### src/rtl/scan_frame_pkg.sv
// Shared types and constants for the scan-frame scanner: FSM states, mode codes
// and the counter-width helper used by the bit timer.
package scan_frame_pkg;

  typedef enum logic [1:0] {
    IDLE    = 2'd0,
    CAPTURE = 2'd1,
    SHIFT   = 2'd2,
    FINISH  = 2'd3
  } state_t;

  localparam logic [1:0] MODE_CAPTURE = 2'b00;
  localparam logic [1:0] MODE_LOAD    = 2'b01;
  localparam logic [1:0] MODE_XCHG    = 2'b10;

  // Width for a counter holding 0..n-1, never narrower than one bit.
  function automatic int cnt_width(input int n);
    return (n <= 2) ? 1 : $clog2(n);
  endfunction

endpackage

### src/rtl/scan_frame_scanner_if.sv
// Controller-facing bus of the scan-frame scanner; the master is the frame-level
// test controller, the slave is the scanner itself.
interface scan_frame_scanner_if
  import scan_frame_pkg::*;
#(
    parameter int NUM_CH = 8
);
    // Handshake: START is a request sampled only while the scanner is idle; a
    // request seen in any other state is dropped, not queued. BUSY is high from
    // the cycle after acceptance through the last serial bit, and DONE pulses for
    // exactly one cycle after BUSY falls, with CFG already holding the commit.
    logic [NUM_CH-1:0] INPUT;
    logic              START;
    logic [1:0]        MODE;
    logic              D;
    logic              OUTPUT;
    logic              OUT_VALID;
    logic [NUM_CH-1:0] CFG;
    logic              BUSY;
    logic              DONE;
    state_t            dbg_state;
    logic [1:0]        dbg_mode;

    modport master (
        output INPUT, START, MODE, D,
        input  OUTPUT, OUT_VALID, CFG, BUSY, DONE, dbg_state, dbg_mode
    );

    modport slave (
        input  INPUT, START, MODE, D,
        output OUTPUT, OUT_VALID, CFG, BUSY, DONE, dbg_state, dbg_mode
    );

endinterface

### src/rtl/scan_bit_timer.sv
// Bit-period divider plus bit counter: strobes once per DIV cycles while enabled
// and flags the strobe that completes the NUM_CH-th bit.
module scan_bit_timer
  import scan_frame_pkg::*;
#(
    parameter int NUM_CH = 8,
    parameter int DIV    = 2
) (
    input  logic clk,
    input  logic rst,
    input  logic clear,
    input  logic en,
    output logic strobe,
    output logic last_bit
);

    localparam int DW = cnt_width(DIV);
    localparam int BW = cnt_width(NUM_CH + 1);
    localparam logic [DW-1:0] DIV_LAST = DW'(DIV - 1);
    localparam logic [BW-1:0] BIT_LAST = BW'(NUM_CH - 1);

    logic [DW-1:0] div_cnt;
    logic [BW-1:0] bit_cnt;

    assign strobe   = en && (div_cnt == DIV_LAST);
    assign last_bit = strobe && (bit_cnt == BIT_LAST);

    always_ff @(posedge clk) begin
        if (rst || clear) begin
            div_cnt <= '0;
            bit_cnt <= '0;
        end else if (strobe) begin
            div_cnt <= '0;
            bit_cnt <= bit_cnt + 1'b1;
        end else if (en) begin
            div_cnt <= div_cnt + 1'b1;
        end
    end

endmodule

### src/rtl/scan_frame_scanner.sv
// NUM_CH-channel vertical scanner: captures island outputs and/or loads a config
// word over one serial pad per transaction, committing CFG atomically at the end.
module scan_frame_scanner
  import scan_frame_pkg::*;
#(
    parameter int                NUM_CH    = 8,
    parameter int                DIV       = 2,
    parameter logic [NUM_CH-1:0] CFG_RESET = '0
) (
    input logic                  CLK1,
    input logic                  RESET,
    scan_frame_scanner_if.slave  bus
);

    state_t            state;
    logic [1:0]        mode_q;
    logic [NUM_CH-1:0] sreg;
    logic [NUM_CH-1:0] sreg_next;
    logic [NUM_CH-1:0] cfg_q;
    logic              busy_q;
    logic              done_q;
    logic              strobe;
    logic              last_bit;
    logic              din;

    scan_bit_timer #(
        .NUM_CH (NUM_CH),
        .DIV    (DIV)
    ) u_timer (
        .clk      (CLK1),
        .rst      (RESET),
        .clear    (state == CAPTURE),
        .en       (state == SHIFT),
        .strobe   (strobe),
        .last_bit (last_bit)
    );

    // Capture-only transactions shift zeros in so the pad never feeds CFG.
    assign din       = (mode_q != MODE_CAPTURE) && bus.D;
    assign sreg_next = {din, sreg[NUM_CH-1:1]};

    always_ff @(posedge CLK1) begin
        if (RESET) begin
            state  <= IDLE;
            mode_q <= MODE_CAPTURE;
            sreg   <= '0;
            cfg_q  <= CFG_RESET;
            busy_q <= 1'b0;
            done_q <= 1'b0;
        end else begin
            case (state)
                IDLE: begin
                    if (bus.START) begin
                        // Reserved code 11 behaves as a plain capture.
                        mode_q <= (bus.MODE == MODE_LOAD || bus.MODE == MODE_XCHG) ?
                                  bus.MODE : MODE_CAPTURE;
                        busy_q <= 1'b1;
                        state  <= CAPTURE;
                    end
                end
                CAPTURE: begin
                    sreg  <= (mode_q == MODE_LOAD) ? '0 : bus.INPUT;
                    state <= SHIFT;
                end
                SHIFT: begin
                    if (strobe) begin
                        sreg <= sreg_next;
                    end
                    if (last_bit) begin
                        if (mode_q != MODE_CAPTURE) begin
                            cfg_q <= sreg_next;
                        end
                        busy_q <= 1'b0;
                        done_q <= 1'b1;
                        state  <= FINISH;
                    end
                end
                FINISH: begin
                    done_q <= 1'b0;
                    state  <= IDLE;
                end
                default: state <= IDLE;
            endcase
        end
    end

    assign bus.OUTPUT    = (state == SHIFT) && sreg[0];
    assign bus.OUT_VALID = strobe;
    assign bus.CFG       = cfg_q;
    assign bus.BUSY      = busy_q;
    assign bus.DONE      = done_q;
    assign bus.dbg_state = state;
    assign bus.dbg_mode  = mode_q;

endmodule

### src/flat_wrapper.sv
// flat-port wrapper written by rule: the top's interface ports become plain ports
module scan_frame_scanner_flat import scan_frame_pkg::*;
#(
    parameter int                NUM_CH    = 8,
    parameter int                DIV       = 2,
    parameter logic [NUM_CH-1:0] CFG_RESET = '0
)
  (CLK1, RESET, bus_INPUT, bus_START, bus_MODE, bus_D, bus_OUTPUT, bus_OUT_VALID, bus_CFG, bus_BUSY, bus_DONE, bus_dbg_state, bus_dbg_mode);
  scan_frame_scanner_if #(.NUM_CH(NUM_CH)) bus_i ();
  input logic CLK1;
  input logic RESET;
  input wire logic [$bits(bus_i.INPUT)-1:0] bus_INPUT;
  input wire logic [$bits(bus_i.START)-1:0] bus_START;
  input wire logic [$bits(bus_i.MODE)-1:0] bus_MODE;
  input wire logic [$bits(bus_i.D)-1:0] bus_D;
  output wire logic [$bits(bus_i.OUTPUT)-1:0] bus_OUTPUT;
  output wire logic [$bits(bus_i.OUT_VALID)-1:0] bus_OUT_VALID;
  output wire logic [$bits(bus_i.CFG)-1:0] bus_CFG;
  output wire logic [$bits(bus_i.BUSY)-1:0] bus_BUSY;
  output wire logic [$bits(bus_i.DONE)-1:0] bus_DONE;
  output wire logic [$bits(bus_i.dbg_state)-1:0] bus_dbg_state;
  output wire logic [$bits(bus_i.dbg_mode)-1:0] bus_dbg_mode;
  assign bus_i.INPUT = bus_INPUT;
  assign bus_i.START = bus_START;
  assign bus_i.MODE = bus_MODE;
  assign bus_i.D = bus_D;
  assign bus_OUTPUT = bus_i.OUTPUT;
  assign bus_OUT_VALID = bus_i.OUT_VALID;
  assign bus_CFG = bus_i.CFG;
  assign bus_BUSY = bus_i.BUSY;
  assign bus_DONE = bus_i.DONE;
  assign bus_dbg_state = bus_i.dbg_state;
  assign bus_dbg_mode = bus_i.dbg_mode;
  scan_frame_scanner #(.NUM_CH(NUM_CH), .DIV(DIV), .CFG_RESET(CFG_RESET)) u_core (.CLK1(CLK1), .RESET(RESET), .bus(bus_i));
endmodule
### config.mk
export PLATFORM = ihp-sg13g2
export DESIGN_NAME = scan_frame_scanner_flat
export DESIGN_NICKNAME = d
export VERILOG_FILES = /design/src/rtl/scan_frame_pkg.sv /design/src/rtl/scan_frame_scanner_if.sv /design/src/rtl/scan_bit_timer.sv /design/src/rtl/scan_frame_scanner.sv /design/src/flat_wrapper.sv
export SDC_FILE = /design/constraint.sdc
export NUM_CORES = 1
export LEC_CHECK = 0
export BUFFER_PORTS_ARGS = -buffer_cell sg13g2_buf_1
export CAP_MARGIN = 20
export CELL_PAD_IN_SITES_DETAIL_PLACEMENT = 0
export CELL_PAD_IN_SITES_GLOBAL_PLACEMENT = 1
export CORE_UTILIZATION = 39
export DETAILED_ROUTE_END_ITERATION = 12
export MAX_ROUTING_LAYER = Metal4
export PLACE_DENSITY = 0.82
export SYNTH_ARGS = -nofsm -noshare
export SYNTH_HDL_FRONTEND = slang
export SYNTH_SLANG_ARGS = --single-unit
### constraint.sdc
create_clock -name CLK1 -period 1 [get_ports CLK1]
set_input_delay 0.15 -clock CLK1 [delete_from_list [all_inputs] [get_ports CLK1]]
set_output_delay 0.15 -clock CLK1 [all_outputs]
set_load 0.1 [all_outputs]
==> key figures, run 1 <==
Outcome
  • Status: finished, final reports clean

Logic synthesis
  • Avg Inst Size Synth: 16.5 µm²
  • Synth unique cells: 25
  • Mapped Cells: between 100 and 150
  • Ys flop type: dfrbpq_1
  • Synth Register Bits: 27
  • Sequential fraction of the synthesis area: 0.546
  • Synthesis Warnings: 1
  • Mapped Area: 0.00242 mm²

Global route
  • First-pass GRT wire length: 7.59 mm
  • Gr ovfl total: 0
  • Vias in the first global route: 1251
  • GR Util All Layers: 0.0737
  • Pin count of the biggest net entering global routing: 9
  • Antenna violations before repair: 0

STA
  • Max-fanout violation count: 0
  • Final Hold Fails: 0
  • Count of final setup violators: 0
  • Final min period: roughly 1 ns
  • RSZ-0062 raised after global routing: yes
  • Max Clk Rate: 1010 MHz
  • Max Slew Vio Count: 0
  • WHS: approximately 0.16 ns
  • Skew final: 0.00625 ns
  • Slew @ Worst Pin: roughly 0.22 ns
  • Max_slew headroom: 0.913
  • Setup TNS: 0 ns
  • Crit share post-route: 0.986

Die
  • Die area: 0.0130 mm²
  • FP Rows: 20
  • Die Height: 114 µm
  • Initial core utilization: 0.410
  • Tapcell Cnt: 0
  • IO Pins: 30
  • Chip Width: between 100 and 150 µm
  • Core area: slightly below 0.006 mm²

Cells and area
  • Final Net Count: 245
  • FF+latch area: between 0.001 and 0.0015 mm²
  • Share of layout cells above drive strength 1: 0.216
  • Area growth from synthesis to layout: 34.1%
  • N_diodes: 0
  • Area of the multi-input gates: 0.00101 mm²
  • Post-Layout Cell Count: 232
  • # fillers: 358

Power and ir drop
  • Leakage Power: 179 nW
  • VDD IR max: 7.40 mV
  • Pint: roughly 1.8 mW
  • NetSw: 405 µW
  • Clock network power share: 0.198
  • Reg power frac: 0.693
  • Power per Cell Area: 682 mW/mm²
  • Total power: 2.22 mW
  • Gate power share: 0.109
  • Sw Share: 0.183

Setup path
  • Critical path class: reg -> reg
  • Critical-path top delay cell: or4_1
  • CP Cell Sequence: nand3b_1, buf_2, or4_1, buf_8, nand2_1, a21oi_1
  • Crit path DAT: 1.06 ns
  • CP max stage delay: 0.23 ns
  • CP Capture Type: flop
  • CP startpoint kind: flop
  • CP Max Fanout: 8
  • Critical Path RT: 1.07 ns

Clock network
  • Clock-pin slew on the worst setup and hold paths: 0.05 ns
  • CTS Sinks: 27
  • Root Driver: buf_4
  • CTS max path bufs: 2
  • H-tree Lvls: 2
  • Worst-skew pair later-pin latency: around 0.19 ns
  • CTS tree: done
  • Cts bufs inserted: 5

Place
  • Detailed placement HPWL: 3.58 mm
  • Inst Count DP: approximately 210
  • Placer Congestion: 0.630
  • Port buffer count: 29

Drt
  • DRC errors left: 0
  • DRT iter0 DRCs: 70
  • Mean routed wirelength per cell: roughly 21 µm
  • Detailed-router iteration count before antenna repair: 4
  • Post-DRT Antenna Nets: 0
  • Final WL: 4.80 mm
  • Vias per std cell: 5.39
  • Vias: 1250

Min path
  • Worst Hold Class: in -> reg

Job
  • Max cap viols: 0
## flip-flops by register name (all words and copies together), names as in the netlist
| name | count |
|---|---|
| u_core.u_timer.bit_cnt | 4 |
| u_core.bus.DONE | 1 |
| u_core.bus.dbg_state | 2 |
| u_core.bus.dbg_mode | 2 |
| u_core.sreg | 8 |
| u_core.u_timer.div_cnt | 1 |
| u_core.bus.BUSY | 1 |
| u_core.bus.CFG | 8 |
## layout make-up
cell class	count	share of cell area
Sequential cell	27	0.410
Multi-Input combinational cell	103	0.311
Timing Repair Buffer	61	0.180
Tie cell	27	0.0603
Clock buffer	7	0.0268
Inverter	6	0.0100
Clock inverter	1	0.00167
## cells by family (layout without fill, tap and decap cells)
kind of cell	count (synthesis)	after routing	share of synthesized area
compound gates	36	36	0.154
xor+xnor	1	1	0.00599
buf+inv	16	75	0.0546
flops	27	27	0.546
other cells	1	27	0.00299
simple gates	66	66	0.237
## cell usage in the layout (no fill, tap or decap), types with 4 or more instances in the layout
cell and count:
nor3_1 9, o21ai_1 9, a221oi_1 8, a21oi_2 4, nand2_2 4, buf_4 8
a21oi_1 13, buf_1 38, dfrbpq_2 6, nand2_1 17, nor2_1 13, buf_2 18
nand3b_1 4, inv_1 7, tiehi 27, dfrbpq_1 21
## power groups by stage
stage               Sequential (mW)  Combinational, mW  Clock, mW
global route                   1.54              0.264      0.504
CTS                            1.54              0.222      0.456
floorplan                      1.60              0.118          0
global placement               1.56              0.208          0
detailed placement             1.56              0.212          0
finish                         1.54              0.241      0.439
## synth_stat cells, drive strengths merged (4+ instances only)
cell,instances,area (µm²)
a21oi,17,154
a221oi,8,116
buf,10,99.8
dfrbpq,27,1320
inv,6,32.7
nand2,21,152
nand3b,4,50.8
nor2,14,102
nor2b,4,36.3
nor3,9,81.6
o21ai,9,81.6
## metrics by stage
step,util,cell area [µm²],setup slack [ns]
finish,0.550,3250,0.0137
detailed placement,0.496,2940,0.0247
global placement,0.496,2940,0.0325
floorplan,-,2650,-0.114
CTS,0.519,3070,0.000712
global route,0.550,3250,-0.0595
## worst max-delay path: cells and delay by family (launching register included)
family                 cells  cell delay, ns
and+or+nand+nor            3            0.39
buffers and inverters      2            0.22
DFF                        1            0.19
AOI/OAI and AO/OA          1            0.06
## metal layers
layer / part of all wire / vias up / routed length, µm / global-route usage
Metal2: 0.56 / 550 / 2690 / 0.134
Metal1: - / 672 / - / -
Metal4: 0.016 / 0 / 77 / 0
Metal5: 0 / - / 0 / -
Metal3: 0.42 / 28 / 2040 / 0.0842
## final timing paths
check                                              from                     end  slack [ns]  cells past startpoint
worst min register to register        u_core.bus.CFG[5]       u_core.bus.CFG[5]        0.30                      2
worst max-delay path            u_core.bus.dbg_state[0]       u_core.bus.CFG[2]        0.01                      6
worst min-delay path                        bus_MODE[0]  u_core.bus.dbg_mode[0]        0.16                      3
worst max register to register  u_core.bus.dbg_state[0]       u_core.bus.CFG[2]        0.01                      6
## what timing repair did
item,in CTS,in global routing
resized for setup,5,20
endpoints found under the hold margin,0,0
setup endpoints to repair,3,28
pin swaps,1,9
hold buffers,0,0
setup buffers,2,11
No activity file was read; power rests on OpenSTA's default activity.
==> inputs of run 2 (changes only) <==
==> constraint.sdc (replaced) <==
create_clock -name CLK1 -period 1 [get_ports CLK1]
set_input_delay 0.15 -clock CLK1 [delete_from_list [all_inputs] [get_ports CLK1]]
set_output_delay 0.15 -clock CLK1 [all_outputs]
set_load 0.05 [all_outputs]
==> key figures, run 2 (synthesis results as in run 1) <==
Min path
  • Worst Hold Class: in -> reg

Clock network
  • H-tree Lvls: 2 (unchanged)
  • CTS tree: done
  • CTS Sinks: 27 (unchanged)
  • CTS max path bufs: 2 (unchanged)
  • Worst-skew pair later-pin latency: 0.20 ns (about the same)
  • Clock-pin slew on the worst setup and hold paths: 0.06 ns (about the same)
  • Root Driver: buf_4
  • Cts bufs inserted: 5 (unchanged)
  • Post-CTS Hold Fix Bufs: 0 (unchanged)

Cells and area
  • # fillers: 343 (-4.2%)
  • Most common cell after layout, fill and taps aside: buf_1
  • Highest-count cells in the layout ignoring fill and taps: 43 x buf_1, 27 x tiehi, 23 x dfrbpq_1
  • Final Net Count: 238 (-2.9%)
  • Post-Layout Cell Count: 225 (-3.0%)
  • Share of layout cells above drive strength 1: 0.187 (-0.0289)
  • Design area: 0.00319 mm² (-1.8%)
  • Area growth from synthesis to layout: 31.7%
  • N_diodes: 0 (unchanged)

Setup path
  • CP Cell Sequence: nand3b_1, buf_4, nor4_2, buf_8, nand2_2, a21oi_2
  • Worst setup endpoint: u_core.bus.CFG[0]
  • Critical Path Stages: 6 (unchanged)
  • Reg2Reg Capture Point: u_core.bus.CFG[0]
  • Crit path DAT: 1.05 ns (about the same)
  • Critical path origin: u_core.bus.dbg_state[0]
  • Worst-case reg-to-reg path depth: 6 (unchanged)
  • CP Max Fanout: 8 (unchanged)
  • CP Capture Type: flop
  • CP startpoint kind: flop
  • Critical path class: reg -> reg
  • CP max stage delay: 0.20 ns (-0.03 ns)
  • Crit-path leading delay family: simple AND/OR/NAND/NOR gates
  • Critical-path top delay cell: dfrbpq_2
  • R2R setup slack: 0.02 ns (about the same)
  • CP bufs+invs: 2 (unchanged)
  • Critical Path RT: 1.07 ns (about the same)
  • Reg2reg start: u_core.bus.dbg_state[0]

Place
  • Detailed placement HPWL: 3.49 mm (-2.4%)
  • DP Area: 0.00288 mm² (-1.7%)
  • Placer Congestion: 0.620 (-1.6%)
  • Port buffer count: 29 (unchanged)
  • Inst Count DP: 209 (-0.95%)

Job
  • Max cap viols: 0 (unchanged)

Global route
  • GRT Metal2 Usage: 0.127 (-0.00675)
  • Gr ovfl total: 0 (unchanged)
  • Metal4 Usage GRT: 0 (unchanged)
  • First-pass GRT wire length: 7.01 mm (-7.6%)
  • Antenna violations before repair: 0 (unchanged)
  • Pin count of the biggest net entering global routing: 9 (unchanged)
  • Busiest grt layer: Metal2
  • Vias in the first global route: 1184 (-5.4%)
  • Metal3 Usage GRT: 0.0788 (-0.00542)
  • GR Util All Layers: 0.0695 (-0.00419)

Drt
  • Post-DRT Antenna Nets: 0 (unchanged)
  • Mean routed wirelength per cell: 20.8 µm (+0.23%)
  • Detailed-router iteration count before antenna repair: 5 (+1)
  • DRT iter0 DRCs: 84 (+20%)
  • Vias: 1237 (-1.0%)
  • Vias per std cell: 5.50 (+2.0%)
  • DRC errors left: 0 (unchanged)
  • Final WL: 4.67 mm (-2.8%)

STA
  • Crit share post-route: 0.977 (-0.00948)
  • Skew final: 0.00949 ns (+0.00324 ns)
  • Count of final setup violators: 0 (unchanged)
  • Final min period: 0.977 ns (-0.00948 ns)
  • Final Hold Fails: 0 (unchanged)
  • Max_slew headroom: 0.911 (-0.00183)
  • Max-fanout violation count: 0 (unchanged)
  • Max Slew Vio Count: 0 (unchanged)
  • RSZ-0062 raised after global routing: yes
  • Max Clk Rate: 1020 MHz (+0.97%)
  • Slew @ Worst Pin: 0.222 ns (+0.00460 ns)

Outcome
  • Status: finished, final reports clean

Power and ir drop
  • Total power: 2.19 mW (-1.2%)
  • VDD IR max: 7.85 mV (+6.1%)
  • Leakage Power: 183 nW (+2.3%)
  • Power per Cell Area: 686 mW/mm² (+0.65%)

Die
  • Tapcell Cnt: 0 (unchanged)
  • Die Height: 114 µm (unchanged)
  • Die area: 0.0130 mm² (unchanged)
  • Initial core utilization: 0.410 (unchanged)
  • Core area: 0.00591 mm² (unchanged)
  • Chip Width: 114 µm (unchanged)
  • IO Pins: 30 (unchanged)
  • FP Rows: 20 (unchanged)
-- run 2: power breakdown --
part           switching (mW)  internal (mW)
combinational           0.127         0.0763
clock                   0.237          0.211
sequential             0.0249           1.51
total                   0.390           1.80
-- run 2: worst register-to-register path, stage delays in order, from the launching register on --
cell      delay (ns)
dfrbpq_2        0.20
nand3b_1        0.13
buf_4           0.11
nor4_2          0.17
buf_8           0.13
nand2_2         0.05
a21oi_2         0.06
-- run 2: cell type report --
type,count,area [µm²],share of cell area
Clock buffer,7,87.1,0.0273
Timing Repair Buffer,54,501,0.157
Clock inverter,1,5.44,0.00170
Tie cell,27,196,0.0614
Multi-Input combinational cell,103,1040,0.326
Inverter,6,32.7,0.0102
Sequential cell,27,1330,0.416
-- run 2: worst min-delay path by stage --
stage | to | from | slack [ns] | depth (start not counted)
after floorplan | u_core.bus.CFG[7] | bus_D | 0.26 | 2
after global placement | u_core.bus.CFG[2] | u_core.bus.CFG[2] | 0.29 | 2
after detailed placement | u_core.bus.CFG[6] | u_core.bus.CFG[6] | 0.29 | 2
after CTS | u_core.bus.CFG[7] | bus_D | 0.15 | 3
after global routing | u_core.bus.CFG[7] | bus_D | 0.15 | 3
final | u_core.bus.CFG[7] | bus_D | 0.14 | 3
-- run 2: repair_timing --
action                                  CTS  global route
hold endpoints to repair                  0             0
pin swaps                                 2             8
setup buffers                             2             6
resized for setup                         4            30
endpoints found under the setup margin   11            21
-- run 2: per-layer routing --
layer	vias to the layer above	routed length (µm)	part of all wire
Metal4	0	97	0.021
Metal2	556	2590	0.55
Metal3	24	1980	0.42
Metal5	-	0	0
Metal1	657	-	-
-- run 2: through the flow --
step	worst slack, ns	hold WS (ns)	util	setup TNS, ns
after global routing	-0.0344	0.145	0.540	-0.272
final	0.0231	0.145	0.540	0
after detailed placement	0.0216	0.292	0.488	0
after CTS	0.00198	0.149	0.509	0
after floorplan	-0.0221	0.260	-	-0.178
after global placement	0.0275	0.288	0.488	0
